===== src/rtl/matrix_mult_unit.sv =====
// matrix_mult_unit: bus-attached 4x4 unsigned 16-bit matrix multiplier.
// It computes R = A x B one element per clock, and the engine polls STATUS.
module matrix_mult_unit #(
    parameter logic [3:0] BASE_NIB = 4'h3
) (
    input  logic         Clk,
    input  logic         nReset,
    input  logic [255:0] DataIn,
    output logic [255:0] DataOut,
    input  logic [15:0]  address,
    input  logic         nRead,
    input  logic         nWrite
);
    typedef enum logic {IDLE, CALC} stateType;
    stateType state;
    logic [15:0][15:0] matA, matB, matR;
    logic [3:0] idx;
    logic busy, done, err;
    logic sel, wrEn, rdEn;
    logic [1:0] off;
    logic [33:0] acc;
    logic [255:0] rdData;

    assign sel  = address[15:12] == BASE_NIB;
    assign wrEn = sel && !nWrite;
    assign rdEn = sel && !nRead && nWrite;
    assign off  = address[1:0];

    // Dot product of row idx[3:2] of A with column idx[1:0] of B; R keeps the low 16 bits
    always_comb begin
        acc = '0;
        for (int k = 0; k < 4; k++)
            acc = acc + {2'b0, {16'b0, matA[{idx[3:2], 2'(k)}]} * {16'b0, matB[{2'(k), idx[1:0]}]}};
    end

    always_comb begin
        rdData = !rdEn     ? '0 :
                 off == 0  ? matA :
                 off == 1  ? matB :
                 off == 2  ? matR : {253'b0, err, done, busy};
    end

    always_ff @(posedge Clk or negedge nReset) begin
        if (!nReset) begin
            state   <= IDLE;
            idx     <= '0;
            busy    <= 1'b0;
            done    <= 1'b0;
            err     <= 1'b0;
            matA    <= '0;
            matB    <= '0;
            matR    <= '0;
            DataOut <= '0;
        end else begin
            DataOut <= rdData;
            if (state == CALC) begin
                matR[idx] <= acc[15:0];
                idx       <= idx + 4'd1;
                if (idx == 4'd15) begin
                    state <= IDLE;
                    busy  <= 1'b0;
                    done  <= 1'b1;
                end
                // R is read-only, so only A, B and CMD writes count as collisions
                if (wrEn && off != 2'd2)
                    err <= 1'b1;
            end else if (wrEn) begin
                if (off == 2'd0)
                    matA <= DataIn;
                if (off == 2'd1)
                    matB <= DataIn;
                if (off == 2'd3 && DataIn[1:0] == 2'b01) begin
                    state <= CALC;
                    idx   <= '0;
                    busy  <= 1'b1;
                    done  <= 1'b0;
                    matR  <= '0;
                end
                if (off == 2'd3 && DataIn[1:0] == 2'b10) begin
                    matA <= '0;
                    matB <= '0;
                    matR <= '0;
                    done <= 1'b0;
                    err  <= 1'b0;
                end
            end
        end
    end
endmodule

===== config.mk =====
export PLATFORM = asap7
export DESIGN_NAME = matrix_mult_unit
export DESIGN_NICKNAME = d
export VERILOG_FILES = /design/src/rtl/matrix_mult_unit.sv
export SDC_FILE = /design/constraint.sdc
export NUM_CORES = 2
export LEC_CHECK = 0
export BUFFER_PORTS_ARGS = -buffer_cell BUFx2_ASAP7_75t_R
export CAP_MARGIN = 20
export CORE_MARGIN = 2
export CORE_UTILIZATION = 45
export CORNER = WC
export CTS_BUF_LIST = BUFx16f_ASAP7_75t_R
export CTS_CLUSTER_SIZE = 14
export DETAILED_ROUTE_END_ITERATION = 10
export PLACE_DENSITY = 0.72
export SLEW_MARGIN = 10
export SYNTH_ARGS = -nofsm -noshare
export SYNTH_HDL_FRONTEND = slang
export SYNTH_SLANG_ARGS = --single-unit

===== constraint.sdc =====
# times in ps, capacitances in fF
create_clock -name Clk -period 2310 [get_ports Clk]
set_clock_uncertainty 10 [all_clocks]
set_input_delay 462 -clock Clk [delete_from_list [all_inputs] [get_ports Clk]]
set_output_delay 462 -clock Clk [all_outputs]
set_load 3 [all_outputs]

Word level (Yosys, flattened, before mapping)

Index checks and enable logic that the tools add are counted.

Register bits after elaboration: 1032
Input port bits: 276
Output and inout bits: 256
Logic and storage cells: 157

Add/subtract/negate cells: 4
Multiply operators: 4
Order comparisons: 10
Eq/ne operators: 10
Multiplexer cells: 51
Bitwise logic cells: 1
Reduce and logical (&&, ||, !) cells: 23

Operator list:

| kind                                                  | count |
|---|---|
| 2-to-1 mux 256 bit                                    | 12 |
| binary-select mux 16 bit (select 2 bit)               | 8 |
| bitwise mux 256 bit                                   | 1 |
| 2-to-1 mux 16 bit                                     | 9 |
| demux 16 bit (select 4 bit)                           | 1 |
| multiplier 16 x 16 -> 16 bit                          | 4 |
| adder 16 bit                                          | 3 |
| < comparator 4 x 5 -> 1 bit, second input constant    | 7 |
| 2-to-1 mux 1 bit                                      | 17 |
| AND reduction 3 bit                                   | 5 |
| 2-to-1 mux 4 bit                                      | 3 |
| nonzero test 2 bit                                    | 5 |
| logical AND 1 bit                                     | 7 |
| equality test 2 bit, second input constant            | 3 |
| < comparator 2 x 5 -> 1 bit, second input constant    | 1 |
| < comparator 3 x 5 -> 1 bit, second input constant    | 1 |
| adder 4 x 1 -> 4 bit, second input constant           | 1 |
| equality test 2 x 1 -> 1 bit, second input constant   | 2 |
| equality test 4 x 2 -> 1 bit, second input constant   | 1 |
| equality test 4 bit, second input constant            | 1 |
| >= comparator 4 x 1 -> 1 bit, second input constant   | 1 |
| inequality test 2 x 1 -> 1 bit, second input constant | 2 |
| AND reduction 2 bit                                   | 2 |
| nonzero test 3 bit                                    | 1 |
| other kinds (4)                                       | 5 |

Logic depth before layout (Yosys ltp)

Word-level depth: 8
Mapped depth: 41
Mapped depth without buffers: 34

Worst setup path after synthesis

OpenSTA, ideal clock, no wires.

Path type: register -> register
From: reg idx[2]
To: reg matR[255] (netlist bit)
Setup time: 40.6 ps
Data arrival time: 1948.6 ps
Required time: 2259.4 ps
Slack: 310.7 ps
Cell stages (with the launch flop): 36
Buffers on the path: 7
Clock period less this slack: 1999.3 ps
Cells stage by stage: DFFASRHQNx1 > BUFx6f > BUFx6f > BUFx3 > BUFx3 > OA211x2 > AO21x1 > BUFx3 > BUFx2 > AND2x2 > FAx1 > XNOR2x2 > FAx1 > FAx1 > FAx1 > FAx1 > INVx1 > FAx1 > INVx1 > FAx1 > INVx1 > FAx1 > INVx1 > FAx1 > XNOR2x2 > XNOR2x2 > XNOR2x2 > XNOR2x2 > XNOR2x2 > XNOR2x1 > XNOR2x1 > XNOR2x1 > XNOR2x1 > XNOR2x2 > BUFx12f > OAI22x1

Longest elaborated chain between the ends: 8
Elaborated cells between the ends (all ways): 22
Those cells by class: 3 x add/sub; 4 x mul; 2 x order compare; 12 x mux; 1 x reduce/logical

Ends and longest elaborated chain:

| element                                 | line | RTL |
|---|---|---|
| from (decl)                             | 17   | `logic [3:0] idx;` |
| from (signal assigned)                  | 58   | `idx <= idx + 4'd1;` |
| binary-select mux 16 bit (select 2 bit) | 33   | `acc = acc + {2'b0, {16'b0, matA[{idx[3:2], 2'(k)}]} * {16'b0, matB[{2'(k), idx[1:0]}]}};` |
| 2-to-1 mux 16 bit (implied by the code) | 33   |  |
| multiplier 16 x 16 -> 16 bit            | 33   |  |
| adder 16 bit (3 in series)              | 33   |  |
| bitwise mux 256 bit *                   | 57   | `matR[idx] <= acc[15:0];` |
| 2-to-1 mux 256 bit *                    | 56   | `if (state == CALC) begin` |
| to (signal, indexed assignment)         | 57   |  |
| to (decl)                               | 16   | `logic [15:0][15:0] matA, matB, matR;` |

Mark *: on every way between the ends. The rest lies on a longest branch, timed or not. The select of a mux whose other input is x is not followed.
A chain may end at the register's enable or synchronous reset.

Worst setup path after layout

From: reg idx[0]
To: reg matR[95] (netlist bit)

Same word-level chain as after synthesis.

==> tab_implementation.tex <==
\begin{tabular}{lr}
\hline
Metric & Value \\
\hline
\multicolumn{2}{l}{\textbf{Clock network}} \\
\quad Insertion delay of the later-clocked pin in the worst-skew pair & 135 ps \\
\quad Number of H-tree branching levels & 3 \\
\quad Clock tree sinks & around 1,000 \\
\quad \# resized after CTS & 0 \\
\quad Number of buffers on the longest clock path & 3 \\
\quad Number of hold buffers added after cts & 0 \\
\quad Num CTS Buffers & a little over 80 \\
\quad Master cell of the clock root buffer & BUFx16f\_ASAP7\_75t\_R \\
\quad CTS clk-pin slew, worst paths & approximately 20 ps \\
\quad Clock tree from TritonCTS & done \\
\quad Number of buffers added for setup after CTS & 0 \\
\multicolumn{2}{l}{\textbf{Routing}} \\
\quad DRC violation total after the first TritonRoute iteration & 2,332 \\
\quad Via density & 8.44 \\
\quad Wire length on M2 & slightly below 9 mm \\
\quad M3 WL & between 15 and 20 mm \\
\quad First-pass detailed-route iteration total & 6 \\
\quad M4 wire length & 6.68 mm \\
\quad Total Wirelength & roughly 33 mm \\
\quad Via count of the routed design & 77,300 \\
\quad Number of DRC violations after detailed routing & 0 \\
\quad Final antenna-violating net count & 0 \\
\quad Average routed wire per standard cell & between 3 and 4 µm \\
\multicolumn{2}{l}{\textbf{Hold path}} \\
\quad Worst min-delay path class & reg -> reg \\
\quad Start point of the worst hold path & busy\$\_DFFE\_PN0P\_ \\
\quad Hold path depth & 1 \\
\quad Capture endpoint of the worst hold path & busy\$\_DFFE\_PN0P\_ \\
\multicolumn{2}{l}{\textbf{Logic synthesis}} \\
\quad Sequential-to-total area share from yosys stat & about 39\% \\
\quad Synth unique cells & 43 \\
\quad Dominant register cell in the synthesized netlist & DFFASRHQNx1\_ASAP7\_75t\_R \\
\quad Average instance area after synthesis & between 0.1 and 0.15 µm² \\
\quad Combined area of all synthesized cells & about 1000 µm² \\
\quad Number of warnings reported in the yosys synthesis log & 1 \\
\quad Ys async rst share & 100\% \\
\quad Synthesized instance count & $\sim$7,500 \\
\quad Number of synthesized register bits & around 1,000 \\
\multicolumn{2}{l}{\textbf{Job}} \\
\quad Max-Cap Viols & 0 \\
\multicolumn{2}{l}{\textbf{Outcome}} \\
\quad Outcome & finished with violations \\
\quad Violations in the final reports & max-slew violations \\
\multicolumn{2}{l}{\textbf{STA}} \\
\quad Worst relative slew slack & -6.59\% \\
\quad Final Setup Violations & 0 \\
\quad Hold violation count in the final report & 0 \\
\quad Share of the clock period used by the worst path after layout & 95.8\% \\
\quad Clock period minus worst slack & $\sim$2200 ps \\
\quad Max-slew violation total from the final report & 32 \\
\quad FMAX & between 0.4 and 0.5 GHz \\
\quad RSZ-0062 raised after global routing & no \\
\quad Slew at the pin closest to its max-slew limit & 341 ps \\
\quad Setup total negative slack & 0 ps \\
\multicolumn{2}{l}{\textbf{Cells and area}} \\
\quad Area delta synth->final & 9.42\% \\
\quad Area of all sequential standard cells & a little under 400 µm² \\
\quad Most common cell after layout, fill and taps aside & INVx1\_ASAP7\_75t\_R \\
\quad Total inserted antenna cells & 0 \\
\quad Multi-input logic area & roughly 500 µm² \\
\quad \# nets final & $\sim$9,400 \\
\quad Number of standard cells in the final layout excluding fillers & a little over 9,000 \\
\quad Most used cells in the layout excluding fill and tap cells & INVx1\_ASAP7\_75t\_R, DFFASRHQNx1\_ASAP7\_75t\_R, TIEHIx1\_ASAP7\_75t\_R \\
\quad Number of fillers in the final layout & 10,900 \\
\quad Fraction of final layout cells sized beyond drive strength 1 & a little over a quarter \\
\multicolumn{2}{l}{\textbf{Floorplan}} \\
\quad Cell row count & about 170 \\
\quad Die W & 51.1 µm \\
\quad Die height & 51.1 µm \\
\quad Core footprint & 2200 µm² \\
\quad Effective utilization at floorplan & approximately 46\% \\
\quad Die Area & around 2600 µm² \\
\quad Top Ports & approximately 530 \\
\multicolumn{2}{l}{\textbf{GRT}} \\
\quad Combined global-route utilization of all metal layers & around 15\% \\
\quad Via count of the first global-routing pass & 66,100 \\
\quad Global-route wire length before repair & about 46 mm \\
\quad Pin count of the biggest net entering global routing & a little over 100 \\
\quad Congestion Overflow GR & 0 \\
\multicolumn{2}{l}{\textbf{Setup path}} \\
\quad Destination of the worst register-to-register timing path & matR[95]\$\_DFFE\_PN0P\_ \\
\quad Standard cell with the maximum stage delay on the critical path & FAx1\_ASAP7\_75t\_R \\
\quad Worst r2r path cells & 35 \\
\quad Launching instance or port of the critical path & idx[0]\$\_DFFE\_PN0P\_ \\
\quad Largest incremental delay on the critical path & $\sim$120 ps \\
\quad Most common cell type on the critical path & FAx1\_ASAP7\_75t\_R \\
\quad Biggest fanout along the worst timing path & 34 \\
\quad Worst path required time & between 2000 and 2500 ps \\
\quad Startpoint type of the worst setup path & flop \\
\quad Arrival time of data at the critical path endpoint & approximately 2300 ps \\
\quad Origin of the critical flop-to-flop path & idx[0]\$\_DFFE\_PN0P\_ \\
\quad Crit path capture type & flop \\
\quad Setup slack, reg-to-reg & approximately 100 ps \\
\quad Worst Path Class, Setup & reg -> reg \\
\multicolumn{2}{l}{\textbf{Placement}} \\
\quad GP Congestion & about 0.66 \\
\quad Buffers added on ports & around 520 \\
\quad HPWL Detailed & around 25 mm \\
\quad Cell count after placement & around 9,000 \\
\hline
\end{tabular}
-- state kept, by name (all words and copies together) (netlist names) --
name and cells:
done 1, err 1, busy 1, matR 256, matB 256, idx 4
matA 256, DataOut 256, state 1
-- kinds of logic after synthesis --
family / Yosys count / synth area share, %
AOI/OAI and AO/OA: 1721 / 18.7
and+or+nand+nor: 2057 / 18.0
xor gates and xnor gates: 329 / 5.36
adders and majority gates: 410 / 8.08
buffers and inverters: 1957 / 10.7
DFF: 1032 / 39.1
other: 1 / 0.00438
-- Yosys cell counts (79+ instances only) --
master | count | area share [%]
OA211x2_ASAP7_75t_R | 428 | 5.0
BUFx2_ASAP7_75t_R | 548 | 4.0
OA21x2_ASAP7_75t_R | 276 | 2.8
XNOR2x2_ASAP7_75t_R | 193 | 3.1
AND3x1_ASAP7_75t_R | 808 | 7.1
NAND2x1_ASAP7_75t_R | 566 | 5.0
NOR2x1_ASAP7_75t_R | 151 | 1.3
AO21x1_ASAP7_75t_R | 683 | 6.0
AND2x2_ASAP7_75t_R | 435 | 3.8
FAx1_ASAP7_75t_R | 370 | 7.6
DFFASRHQNx1_ASAP7_75t_R | 1032 | 39
INVx1_ASAP7_75t_R | 1343 | 5.9
XOR2x2_ASAP7_75t_R | 79 | 1.3
OAI22x1_ASAP7_75t_R | 281 | 4.1
-- worst max path at each step --
stage,to,slack [ps],depth (start not counted)
global placement,matR[127]$_DFFE_PN0P_,136,37
CTS,matR[95]$_DFFE_PN0P_,125,35
floorplan,matR[255]$_DFFE_PN0P_,311,35
detailed placement,matR[127]$_DFFE_PN0P_,140,35
global route,matR[95]$_DFFE_PN0P_,22,37
finish,matR[95]$_DFFE_PN0P_,97,35
-- per-layer routing --
metal	track usage, %	up-vias	share of wire, %
M2	30.5	42700	26
M1	-	24500	-
M6	0.273	0	0.23
M5	4.99	28	5.6
M3	29.2	9013	48
M7	0	-	0
M4	7.69	967	20
-- metrics by stage --
step | setup WS (ps) | hold WS (ps) | utilization [%] | cell area, µm²
global route | 22.2 | 77.3 | 49.8 | 1090
detailed placement | 140 | 73.9 | 48.4 | 1060
CTS | 125 | 73.9 | 49.8 | 1090
global placement | 136 | 72.4 | 48.4 | 1060
floorplan | 311 | 68.4 | - | 1040
finish | 97.3 | 73.7 | 49.8 | 1090
-- area by class of cell --
type	count	share of cell area, %
clock buffer	83	2.43
clock inverter	8	0.212
inverter	1347	5.40
multi-input combinational	4517	45.8
sequential	1032	35.8
tap	433	1.15
tie	1032	4.13
timing repair buffer	703	5.07
-- critical path, delay by kind of cell (launching register included) --
family / cells / cell delay (ps)
buffers and inverters: 10 / 463
adders and majority gates: 10 / 800
and+or+nand+nor: 2 / 100
xor gates and xnor gates: 10 / 491
DFF: 1 / 91
AOI/OAI and AO/OA: 3 / 150
Power is left out: the tool's default activity adds up to more than one toggle a clock period on the data nets, which glitch-free logic cannot reach.
